--- src/rtl/pc_fetch_pkg.sv ---
// Shared definitions for the Hack PC / instruction-fetch sequencer:
// FSM state encodings and the bit positions of the jump field.
package pc_fetch_pkg;

    typedef enum logic [1:0] {
        S_IDLE = 2'd0,
        S_REQ  = 2'd1,
        S_EXEC = 2'd2
    } state_t;

    // j1 j2 j3 = jump on out<0, out==0, out>0
    localparam int J1 = 2;
    localparam int J2 = 1;
    localparam int J3 = 0;

endpackage

--- src/rtl/jump_cond.sv ---
// Hack jump-condition evaluation: combines the C-instruction jump bits with the
// ALU zr/ng flags to decide whether the A register becomes the next PC.
module jump_cond
    import pc_fetch_pkg::*;
(
    input  logic       is_c,
    input  logic [2:0] jmp,
    input  logic       zr,
    input  logic       ng,
    output logic       taken
);

    // out>0 is neither negative nor zero; A-instructions never jump.
    assign taken = is_c & ((jmp[J1] & ng) | (jmp[J2] & zr) | (jmp[J3] & ~ng & ~zr));

endmodule

--- src/rtl/pc_fetch.sv ---
// Hack program counter plus instruction-fetch sequencer with a req/ack ROM port,
// so wait-state ROMs can be placed behind it.
module pc_fetch
    import pc_fetch_pkg::*;
#(
    parameter int               WIDTH      = 16,
    parameter logic [WIDTH-1:0] RESET_ADDR = '0
) (
    input  logic             clk,
    input  logic             reset,
    input  logic             soft_rst,
    output logic [WIDTH-1:0] rom_addr,
    output logic             rom_req,
    input  logic             rom_ack,
    input  logic [WIDTH-1:0] rom_data,
    output logic [WIDTH-1:0] instr,
    output logic             instr_valid,
    input  logic             stall,
    input  logic             is_c,
    input  logic [2:0]       jmp,
    input  logic             zr,
    input  logic             ng,
    input  logic [WIDTH-1:0] a_in,
    output logic [WIDTH-1:0] pc
);

    state_t           state;
    state_t           next_state;
    logic [WIDTH-1:0] pc_d;
    logic [WIDTH-1:0] pc_inc;
    logic [WIDTH-1:0] next_pc;
    logic             load_instr;
    logic             taken;

    jump_cond u_jump_cond (
        .is_c  (is_c),
        .jmp   (jmp),
        .zr    (zr),
        .ng    (ng),
        .taken (taken)
    );

    // Next-PC select: sequential fetch wraps modulo 2^WIDTH, jumps take A.
    assign pc_inc  = pc + WIDTH'(1);
    assign next_pc = taken ? a_in : pc_inc;

    always_comb begin
        // NOTE: every output of this block gets a default first, so no path can infer a latch.
        next_state = state;
        pc_d       = pc;
        load_instr = 1'b0;
        if (soft_rst) begin
            // Restart wins over stall and over any ack arriving in the same cycle.
            next_state = S_IDLE;
            pc_d       = RESET_ADDR;
        end else begin
            case (state)
                S_IDLE: next_state = S_REQ;
                S_REQ: begin
                    if (rom_ack) begin
                        load_instr = 1'b1;
                        next_state = S_EXEC;
                    end
                end
                S_EXEC: begin
                    if (!stall) begin
                        pc_d       = next_pc;
                        next_state = S_REQ;
                    end
                end
                default: next_state = S_IDLE;
            endcase
        end
    end

    always_ff @(posedge clk or posedge reset) begin
        // NOTE: state uses non-blocking assignments so every register samples pre-edge values.
        if (reset) begin
            state <= S_IDLE;
            pc    <= RESET_ADDR;
            instr <= '0;
        end else begin
            state <= next_state;
            pc    <= pc_d;
            if (load_instr) instr <= rom_data;
        end
    end

    // Outputs decode straight from registers; an async reset clears them at once.
    assign rom_req     = (state == S_REQ);
    assign instr_valid = (state == S_EXEC);
    assign rom_addr    = pc;

endmodule

--- config.mk ---
export PLATFORM = ihp-sg13g2
export DESIGN_NAME = pc_fetch
export DESIGN_NICKNAME = d
export VERILOG_FILES = /design/src/rtl/pc_fetch_pkg.sv /design/src/rtl/jump_cond.sv /design/src/rtl/pc_fetch.sv
export SDC_FILE = /design/constraint.sdc
export NUM_CORES = 1
export LEC_CHECK = 0
export ABC_AREA = 1
export BUFFER_PORTS_ARGS = -buffer_cell sg13g2_buf_2
export CORE_ASPECT_RATIO = 0.9
export CORE_UTILIZATION = 48
export CTS_CLUSTER_SIZE = 4
export DETAILED_ROUTE_END_ITERATION = 8
export PLACE_DENSITY = 0.81
export SYNTH_ARGS = -nofsm -noshare
export SYNTH_HDL_FRONTEND = slang
export SYNTH_SLANG_ARGS = --single-unit
--- constraint.sdc ---
create_clock -name clk -period 1.8 [get_ports clk]
set_input_delay 0.36 -clock clk [delete_from_list [all_inputs] [get_ports clk]]
set_output_delay 0.36 -clock clk [all_outputs]
set_load 0.05 [all_outputs]
==> flow_summary.toml, run 1 <==
[die]
die_x_um = 122
num_io_pins = 93
taps = 0
coreArea_mm2 = 0.00653
dieArea_mm2 = 0.0138
fp.dieH_um = 113
rows = 20
initial_core_util_pct = 49.7

[placed_design]
placed_area_mm2 = 0.00399
place.port_buffers = 92
place_congestion = 0.552
hpwl_um = 6070

[drt]
drtAntennaViolNets = 0
dr.pass1.iters = 4
vias = 1605
wl_metal2_um = 4250
wl_per_cell_um = 24.5
top_layer = "Metal4"
route.detailed.drc = 0
dr_wl_metal3_um = 3070
first_iter_violations = 81
dr_wl_metal4_um = 119
wl_um = 7440
vias_per_cell = 5.28

[layout]
syn2layout_area_growth_pct = 28.9
drive_above_1_share_pct = 35.5
final_nets = 343
diodes = 0
fin_area_mm2 = 0.00419

[power]
peakVddDrop_mv = 2.22
p_int_uw = 1530
clkPwrFrac_pct = 18.2
power_switching_uw = 539
switching_share_pct = 26.0
power_density_mw_per_mm2 = 495
p_leak_uw = 0.172
p_comb_share_pct = 22.9
p_seq_share_pct = 58.8

[synthesis]
synth_area_leaders = "dfrbpq_1, mux2_1, o21ai_1"
yosysWarnings = 1
synth_common_cells = "dfrbpq_1, o21ai_1, inv_1, buf_1, nand2_1"
synth_area_leader_cell = "dfrbpq_1"
synthesis.nets = 248
synthFlopType = "dfrbpq_1"
yosysMostFrequentCell = "dfrbpq_1"
avgSynthCellArea_um2 = 15.8
syn-cell-area_mm2 = 0.00325
ys_ff_latch = 34
synth_cell_types = 22
synth_top_area_share_pct = 51.3
synth_cells = 205
seq_area_frac_synth_pct = 51.3

[critical_path]
slowest_stage = "dfrbpq_1"
path_cells = "inv_1 > nor3_2 > nand4_1 > buf_2 > nor3_2 > nand4_1 > buf_4 > nor2_1 > nand2_1 > nand2b_1 > a21oi_1 > o21ai_1"
required_ps = 1900
cp_slowest_stage_delay_ps = 230
crit_type = "flip-flop to flip-flop"
cp_num_buf_inv = 3
cp-end-kind = "flip-flop"
start_kind = "flip-flop"
cp_data_arrival_time_ps = 1680
crit_family = "simple AND/OR/NAND/NOR gates"
critPathMaxFanout = 5
worst-r2r-setup-slack_ps = 220

[timing]
fin_skew_ps = 4.85
period_minus_slack_ps = 1580
fin_crit_sh_pct = 87.7
finalSetupViolations = 0
fmax_ghz = 0.634
tightest_slew_ps = 320
finalHoldViolCount = 0
slew_headroom_pct = 87.2
maxSlewViolCount = 0
fin_setup_tns_ps = 0
drv_fanout = 0
rsz0062_at_grt = "no"

[cts]
clk_latency_ps = 230
cts_inserted_buffers = 9
cts_tree = "done"
cts_resized = 0
cts_setup_buffers = 0
clk_pin_slew_ps = 40
cts_hold_buffers = 0
clock-sinks = 34
h-tree-depth = 3
clock_path_buffers = 2
clock-root-buffer = "buf_4"

[global_route]
antenna_found_initial = 0
overflow = 0
grt_pass1_vias = 1692
track_usage_pct = 7.70
grt_first_pass_wirelength_um = 11100
grt_max_degree = 9

[worst_hold_path]
hp-class = "flip-flop to flip-flop"

[flow_run]
maxCapViolations = 0

[status]
status = "completed"
## registers in the layout, summed over array words and instances (netlist names)
signal,flops
pc,16
state,2
instr,16
## layer usage
| layer | global-route usage [%] | vias to the layer above |
|---|---|---|
| Metal4 | 0 | 0 |
| Metal3 | 11.6 | 32 |
| Metal5 | 0 | - |
| Metal2 | 20.1 | 695 |
| Metal1 | - | 878 |
## power by group through the flow
stage / combinational, uW / sequential, uW / clock, uW
after CTS: 482 / 1220 / 387
final: 476 / 1220 / 378
after global placement: 476 / 1230 / 0
after floorplan: 130 / 1420 / 0
after global routing: 502 / 1230 / 420
after detailed placement: 480 / 1230 / 0
## kinds of logic after synthesis
logic type / Yosys count / synth area share, %
and+or+nand+nor: 67 / 17.7
buffers and inverters: 46 / 9.33
AOI/OAI and AO/OA: 39 / 11.4
DFF: 34 / 51.3
muxes: 16 / 8.94
xor gates and xnor gates: 3 / 1.34
## area by class of cell
cell class                      count  area, um^2
Sequential cell                    34        1670
Timing Repair Buffer              107         953
Multi-Input combinational cell    125        1280
Clock buffer                        9         131
Clock inverter                      6        32.7
Fill cell                         339        2340
Inverter                           23         127
## cells in the final DEF (no fill, tap or decap)
cell / instances
nand3_1: 11
inv_2: 1
nand2_1: 18
mux2_1: 16
o21ai_1: 26
a21oi_1: 9
a221oi_1: 1
nor2b_1: 3
dfrbpq_1: 34
buf_4: 10
buf_1: 13
a21o_1: 3
nor3_2: 3
buf_2: 93
inv_1: 28
xnor2_1: 3
nand2b_1: 10
nor3_1: 2
nand2_2: 1
nand4_1: 2
and2_1: 2
nor2_1: 15
## stage by stage
stage	utilization, %	setup WS [ps]	hold WS (ps)	std cells	power, uW
global route	64.1	39.2	294	304	2150
detailed placement	61.1	143	310	286	1710
global placement	61.1	308	308	286	1700
CTS	63.6	131	314	301	2090
floorplan	-	227	348	205	1550
finish	64.1	222	317	304	2070
## final timing paths
path | endpoint | cells after the start | from
max reg2reg | pc[14] | 12 | pc[3]
min reg2reg | instr[12] | 1 | instr[12]
max | pc[14] | 12 | pc[3]
max in group asynchronous | pc[13] | 3 | reset
min in group asynchronous | instr[15] | 2 | reset
min | instr[12] | 1 | instr[12]
Note: power is estimated with default switching activity, not from simulation.
==> inputs of run 2 (changes only) <==
CORE_MARGIN = 25   (was unset)
REMOVE_ABC_BUFFERS = 1   (was unset)
==> run 2 against run 1 <==
Critical path type unchanged. Largest cell class unchanged. Combinational power increased by 2%. Sequential power about the same. Critical path depth stayed put. Via count increased by 3.4%. Worst hold slack gained 3.6 ps. Non-clock buffer count increased by 1. Die area up 27%. Design area is 0.13% higher. Maximum frequency is 1.3% lower. Sequential cell count unchanged. Utilization is 0.44 points higher.
==> flow_summary.toml, run 2 (synthesis results as in run 1) <==
[die]
dieArea_mm2 = 0.0175
num_io_pins = 93
initial_core_util_pct = 50.0
taps = 0
rows = 20
die_x_um = 137
fp.dieH_um = 128
coreArea_mm2 = 0.00650

[timing]
setup_ws_ps = 201
finalHoldViolCount = 0
drv_fanout = 0
fin_setup_tns_ps = 0
fin_skew_ps = 6.24
maxSlewViolCount = 0
tightest_slew_ps = 230
period_minus_slack_ps = 1600
hold_slack_ps = 321
rsz0062_at_grt = "no"
fin_crit_sh_pct = 88.8
finalSetupViolations = 0
slew_headroom_pct = 90.8
fmax_ghz = 0.625

[layout]
layout_common_cells = "buf_2, dfrbpq_1, inv_1"
multi_input_area_mm2 = 0.00128
diodes = 0
syn2layout_area_growth_pct = 29.1
drive_above_1_share_pct = 35.1
seqCellArea_mm2 = 0.00167
n_fill_cell = 353
fin_area_mm2 = 0.00419
largestRegisters = "instr (16), pc (16), state (2)"
final_nets = 344
final_common_cell = "buf_2"

[global_route]
overflow = 0
grt_pass1_vias = 1665
grt_first_pass_wirelength_um = 11800
track_usage_pct = 6.39
antenna_found_initial = 0
grt_max_degree = 9

[cts]
clock_path_buffers = 2
clock-root-buffer = "buf_4"
cts_hold_buffers = 0
h-tree-depth = 3
clk_pin_slew_ps = 40
cts_setup_buffers = 0
clk_latency_ps = 220
cts_resized = 0
cts_tree = "done"
cts_inserted_buffers = 9
clock-sinks = 34

[critical_path]
cp_num_buf_inv = 1
cp_slowest_stage_delay_ps = 220
cp_common_cell = "nand2_1"
critPathMaxFanout = 5
slowest_stage = "dfrbpq_1"
start_kind = "flip-flop"
crit_type = "flip-flop to flip-flop"
crit_family = "simple AND/OR/NAND/NOR gates"
required_ps = 1910
cp-end-kind = "flip-flop"
cp_data_arrival_time_ps = 1710
path_cells = "nand2_2 > nor3_2 > nand4_1 > nor3_2 > nand4_1 > buf_4 > nor3_2 > nand2_1 > nand2_1 > nand3_1 > nand2_1 > nand2_1"

[drt]
vias = 1660
wl_per_cell_um = 27.3
wl_um = 8320
route.detailed.drc = 0
vias_per_cell = 5.44
dr_wl_metal4_um = 253
dr_wl_metal3_um = 2900
first_iter_violations = 134
wl_metal2_um = 5170
drtAntennaViolNets = 0
dr.pass1.iters = 4

[flow_run]
maxCapViolations = 0

[power]
peakVddDrop_mv = 2.93
finalPower_uw = 2080
power_density_mw_per_mm2 = 497
p_leak_uw = 0.166

[placed_design]
place.port_buffers = 92
hpwl_um = 7010
placed_area_mm2 = 0.00401
place_congestion = 0.512
pre_cts_slack_ps = 194

[worst_hold_path]
hp-class = "flip-flop to flip-flop"

[status]
status = "completed"
-- run 2: cell count changes in the layout (fill, tap and decap cells not counted) --
cell   change
buf_2      -1
buf_1      +2
-- run 2: area by class of cell --
| cell class | count | share of cell area (%) |
|---|---|---|
| timing repair buffer | 108 | 22.8 |
| clock inverter | 6 | 0.779 |
| clock buffer | 9 | 3.12 |
| multi-input combinational | 125 | 30.5 |
| inverter | 23 | 3.03 |
| sequential | 34 | 39.7 |
-- run 2: path summary, 6_finish.rpt --
path / startpoint / endpoint / slack, ps / cells after the start
worst min register to register: instr[8] / instr[8] / 320 / 1
max in group asynchronous: reset / pc[11] / 1020 / 3
worst min-delay path: instr[8] / instr[8] / 320 / 1
min in group asynchronous: reset / instr[6] / 480 / 2
worst max-delay path: pc[0] / pc[15] / 200 / 12
worst max register to register: pc[0] / pc[15] / 200 / 12
-- run 2: through the flow --
| step | utilization (%) | std cells |
|---|---|---|
| 6_report | 64.6 | 305 |
| 2_1_floorplan | - | 182 |
| 3_3_place_gp | 61.7 | 288 |
| 5_1_grt | 64.6 | 305 |
| 4_1_cts | 64.2 | 303 |
| 3_5_place_dp | 61.7 | 288 |
-- run 2: worst register-to-register path: cells and delay by family (launching register included) --
family / cells / stage delay, ps
AND/OR/NAND/NOR: 11 / 1150
buffers and inverters: 1 / 110
flip-flops: 1 / 220
-- run 2: routing by layer --
metal   track usage (%)  share of wire (%)  vias up
Metal1                -                  -      877
Metal2             18.4                 62      748
Metal3             8.32                 35       35
Metal4                0                3.0        0
Metal5                0                  0        -
-- run 2: power by group --
group          total [uW]  internal [uW]  switching [uW]
registers            1220           1180            46.5
logic                 485            164             321
clock network         373            193             180
total                2080           1530             548
==> inputs of run 3 (changes only) <==
ABC_AREA = unset   (was 1)
CORE_UTILIZATION = 50   (was 48)
PLACE_DENSITY = 0.82   (was 0.81)
==> run 3 against run 2 <==
Sequential cell count unchanged. Combinational power decreased by 15%. Cell count increased by 9.5%. Sequential share of layout area decreased by 3.3 points. Global-route usage increased by 0.56 points. First-iteration DRC count increased by 3.7%. Total power decreased by 5.8%. Die area increased by 4.7%. Critical path type unchanged. Highest routed layer is now Metal5.
==> flow_summary.toml, run 3 <==
[status]
status = "completed"

[layout]
syn2layout_area_growth_pct = 25.8
n_fill_cell = 386
drive_above_1_share_pct = 32.0
largestRegisters = "instr (16), pc (16), state (2)"
diodes = 0
final_nets = 373
layout_common_cells = "buf_2, dfrbpq_1, o21ai_1"
final_common_cell = "buf_2"
fin_area_mm2 = 0.00458

[power]
p_comb_share_pct = 21.0
p_int_uw = 1480
p_leak_uw = 0.181
p_seq_share_pct = 59.7
power_density_mw_per_mm2 = 429
switching_share_pct = 24.7
peakVddDrop_mv = 3.92
power_switching_uw = 485
finalPower_uw = 1960
clkPwrFrac_pct = 19.2

[drt]
vias_per_cell = 6.00
wl_per_cell_um = 27.5
wl_metal2_um = 4920
wl_um = 9190
vias = 2004
drtAntennaViolNets = 0
route.detailed.drc = 0
dr_wl_metal4_um = 319
dr_wl_metal3_um = 3940
first_iter_violations = 139
dr.pass1.iters = 4

[timing]
tightest_slew_ps = 387
fmax_ghz = 0.688
fin_skew_ps = 5.10
finalSetupViolations = 0
period_minus_slack_ps = 1450
finalHoldViolCount = 0
drv_fanout = 0
setup_ws_ps = 347
hold_slack_ps = 319
slew_headroom_pct = 84.6
fin_crit_sh_pct = 80.7
fin_setup_tns_ps = 0
rsz0062_at_grt = "no"
maxSlewViolCount = 0

[cts]
clock-root-buffer = "buf_4"
clk_pin_slew_ps = 40
cts_hold_buffers = 0
cts_resized = 0
cts_setup_buffers = 0
clock-sinks = 34
h-tree-depth = 3
clock_path_buffers = 2
cts_inserted_buffers = 9
cts_tree = "done"
clk_latency_ps = 220

[critical_path]
cp_data_arrival_time_ps = 1550
critPathMaxFanout = 6
cp-end-kind = "flip-flop"
start_kind = "flip-flop"
required_ps = 1900
crit_type = "flip-flop to flip-flop"

[die]
coreArea_mm2 = 0.00709
die_x_um = 140
num_io_pins = 93
rows = 21
fp.dieH_um = 131
initial_core_util_pct = 51.3
dieArea_mm2 = 0.0183
taps = 0

[global_route]
grt_pass1_vias = 2046
overflow = 0
grt_max_degree = 9
antenna_found_initial = 0
grt_first_pass_wirelength_um = 14400
track_usage_pct = 6.95

[placed_design]
place_congestion = 0.537
place.port_buffers = 92
pre_cts_slack_ps = 309
placed_area_mm2 = 0.00441
hpwl_um = 7560

[synthesis]
synth_area_leader_cell = "dfrbpq_1"
synth_top_area_share_pct = 45.8
syn-cell-area_mm2 = 0.00364
synth_cells = 231
seq_area_frac_synth_pct = 45.8
avgSynthCellArea_um2 = 15.7
synth_cell_types = 27
ys_ff_latch = 34
yosysMostFrequentCell = "dfrbpq_1"
yosysWarnings = 1
synth_area_leaders = "dfrbpq_1, mux2_1, o21ai_1"
synth_common_cells = "dfrbpq_1, o21ai_1, a21oi_1, buf_1, mux2_1"
synthFlopType = "dfrbpq_1"

[worst_hold_path]
hp-class = "flip-flop to flip-flop"

[flow_run]
maxCapViolations = 0
==> run 3: changes by cell type after synthesis, sizes merged, moves of 3 or more <==
| cell | delta |
|---|---|
| a21oi | +18 |
| a22oi | +14 |
| and2 | +5 |
| and3 | +4 |
| buf | +9 |
| inv | -13 |
| nand2 | -13 |
| nand2b | -5 |
| nand3 | -7 |
| nor2 | -4 |
| nor4 | +4 |
| o21ai | +4 |
| xnor2 | -3 |
==> run 3: worst paths after layout <==
kind / cells after the start / slack, ps / startpoint / to
max in group asynchronous: 4 / 960 / reset / instr[0]
min in group asynchronous: 2 / 460 / reset / state[1]
min reg2reg: 1 / 320 / instr[0] / instr[0]
max reg2reg: 6 / 350 / pc[5] / pc[9]
min: 1 / 320 / instr[0] / instr[0]
max: 6 / 350 / pc[5] / pc[9]
==> run 3: worst max-delay path, cell delays in order (launching register included) <==
cell and delay [ps]:
dfrbpq_1 250, nand4_1 380, buf_1 180, nor4_1 260, a21oi_1 90, o21ai_1 110, o21ai_1 60
==> run 3: final cells by class <==
cell class	count	area (um^2)	area share, %
Inverter	10	54.4	1.19
Clock buffer	9	131	2.85
Timing Repair Buffer	120	1040	22.8
Sequential cell	34	1670	36.4
Multi-Input combinational cell	155	1650	36.1
Clock inverter	6	32.7	0.714
==> run 3: layer usage <==
metal	vias up	GRT usage [%]	share of wire, %
Metal1	1044	-	-
Metal3	80	10.3	43
Metal2	877	18.2	53
Metal4	3	0.125	3.5
Metal5	-	0	0.16
==> run 3: power groups by stage <==
| stage | clock [uW] | sequential (uW) | combinational [uW] |
|---|---|---|---|
| after global placement | 0 | 1180 | 411 |
| after CTS | 382 | 1170 | 418 |
| after detailed placement | 0 | 1180 | 418 |
| final | 378 | 1170 | 412 |
| after global routing | 415 | 1180 | 440 |
| after floorplan | 0 | 1330 | 103 |
==> run 3: through the flow <==
stage / util (%) / std cells
4_1_cts: 64.6 / 334
6_report: 64.6 / 334
2_1_floorplan: - / 199
5_1_grt: 64.6 / 334
3_5_place_dp: 62.3 / 319
3_3_place_gp: 62.3 / 319
==> run 3: kinds of logic after synthesis <==
logic type,share of synthesized area [%]
buffers and inverters,8.83
flip-flops,45.8
AND/OR/NAND/NOR,16.2
multiplexers,8.98
AO/OA/AOI/OAI,20.2
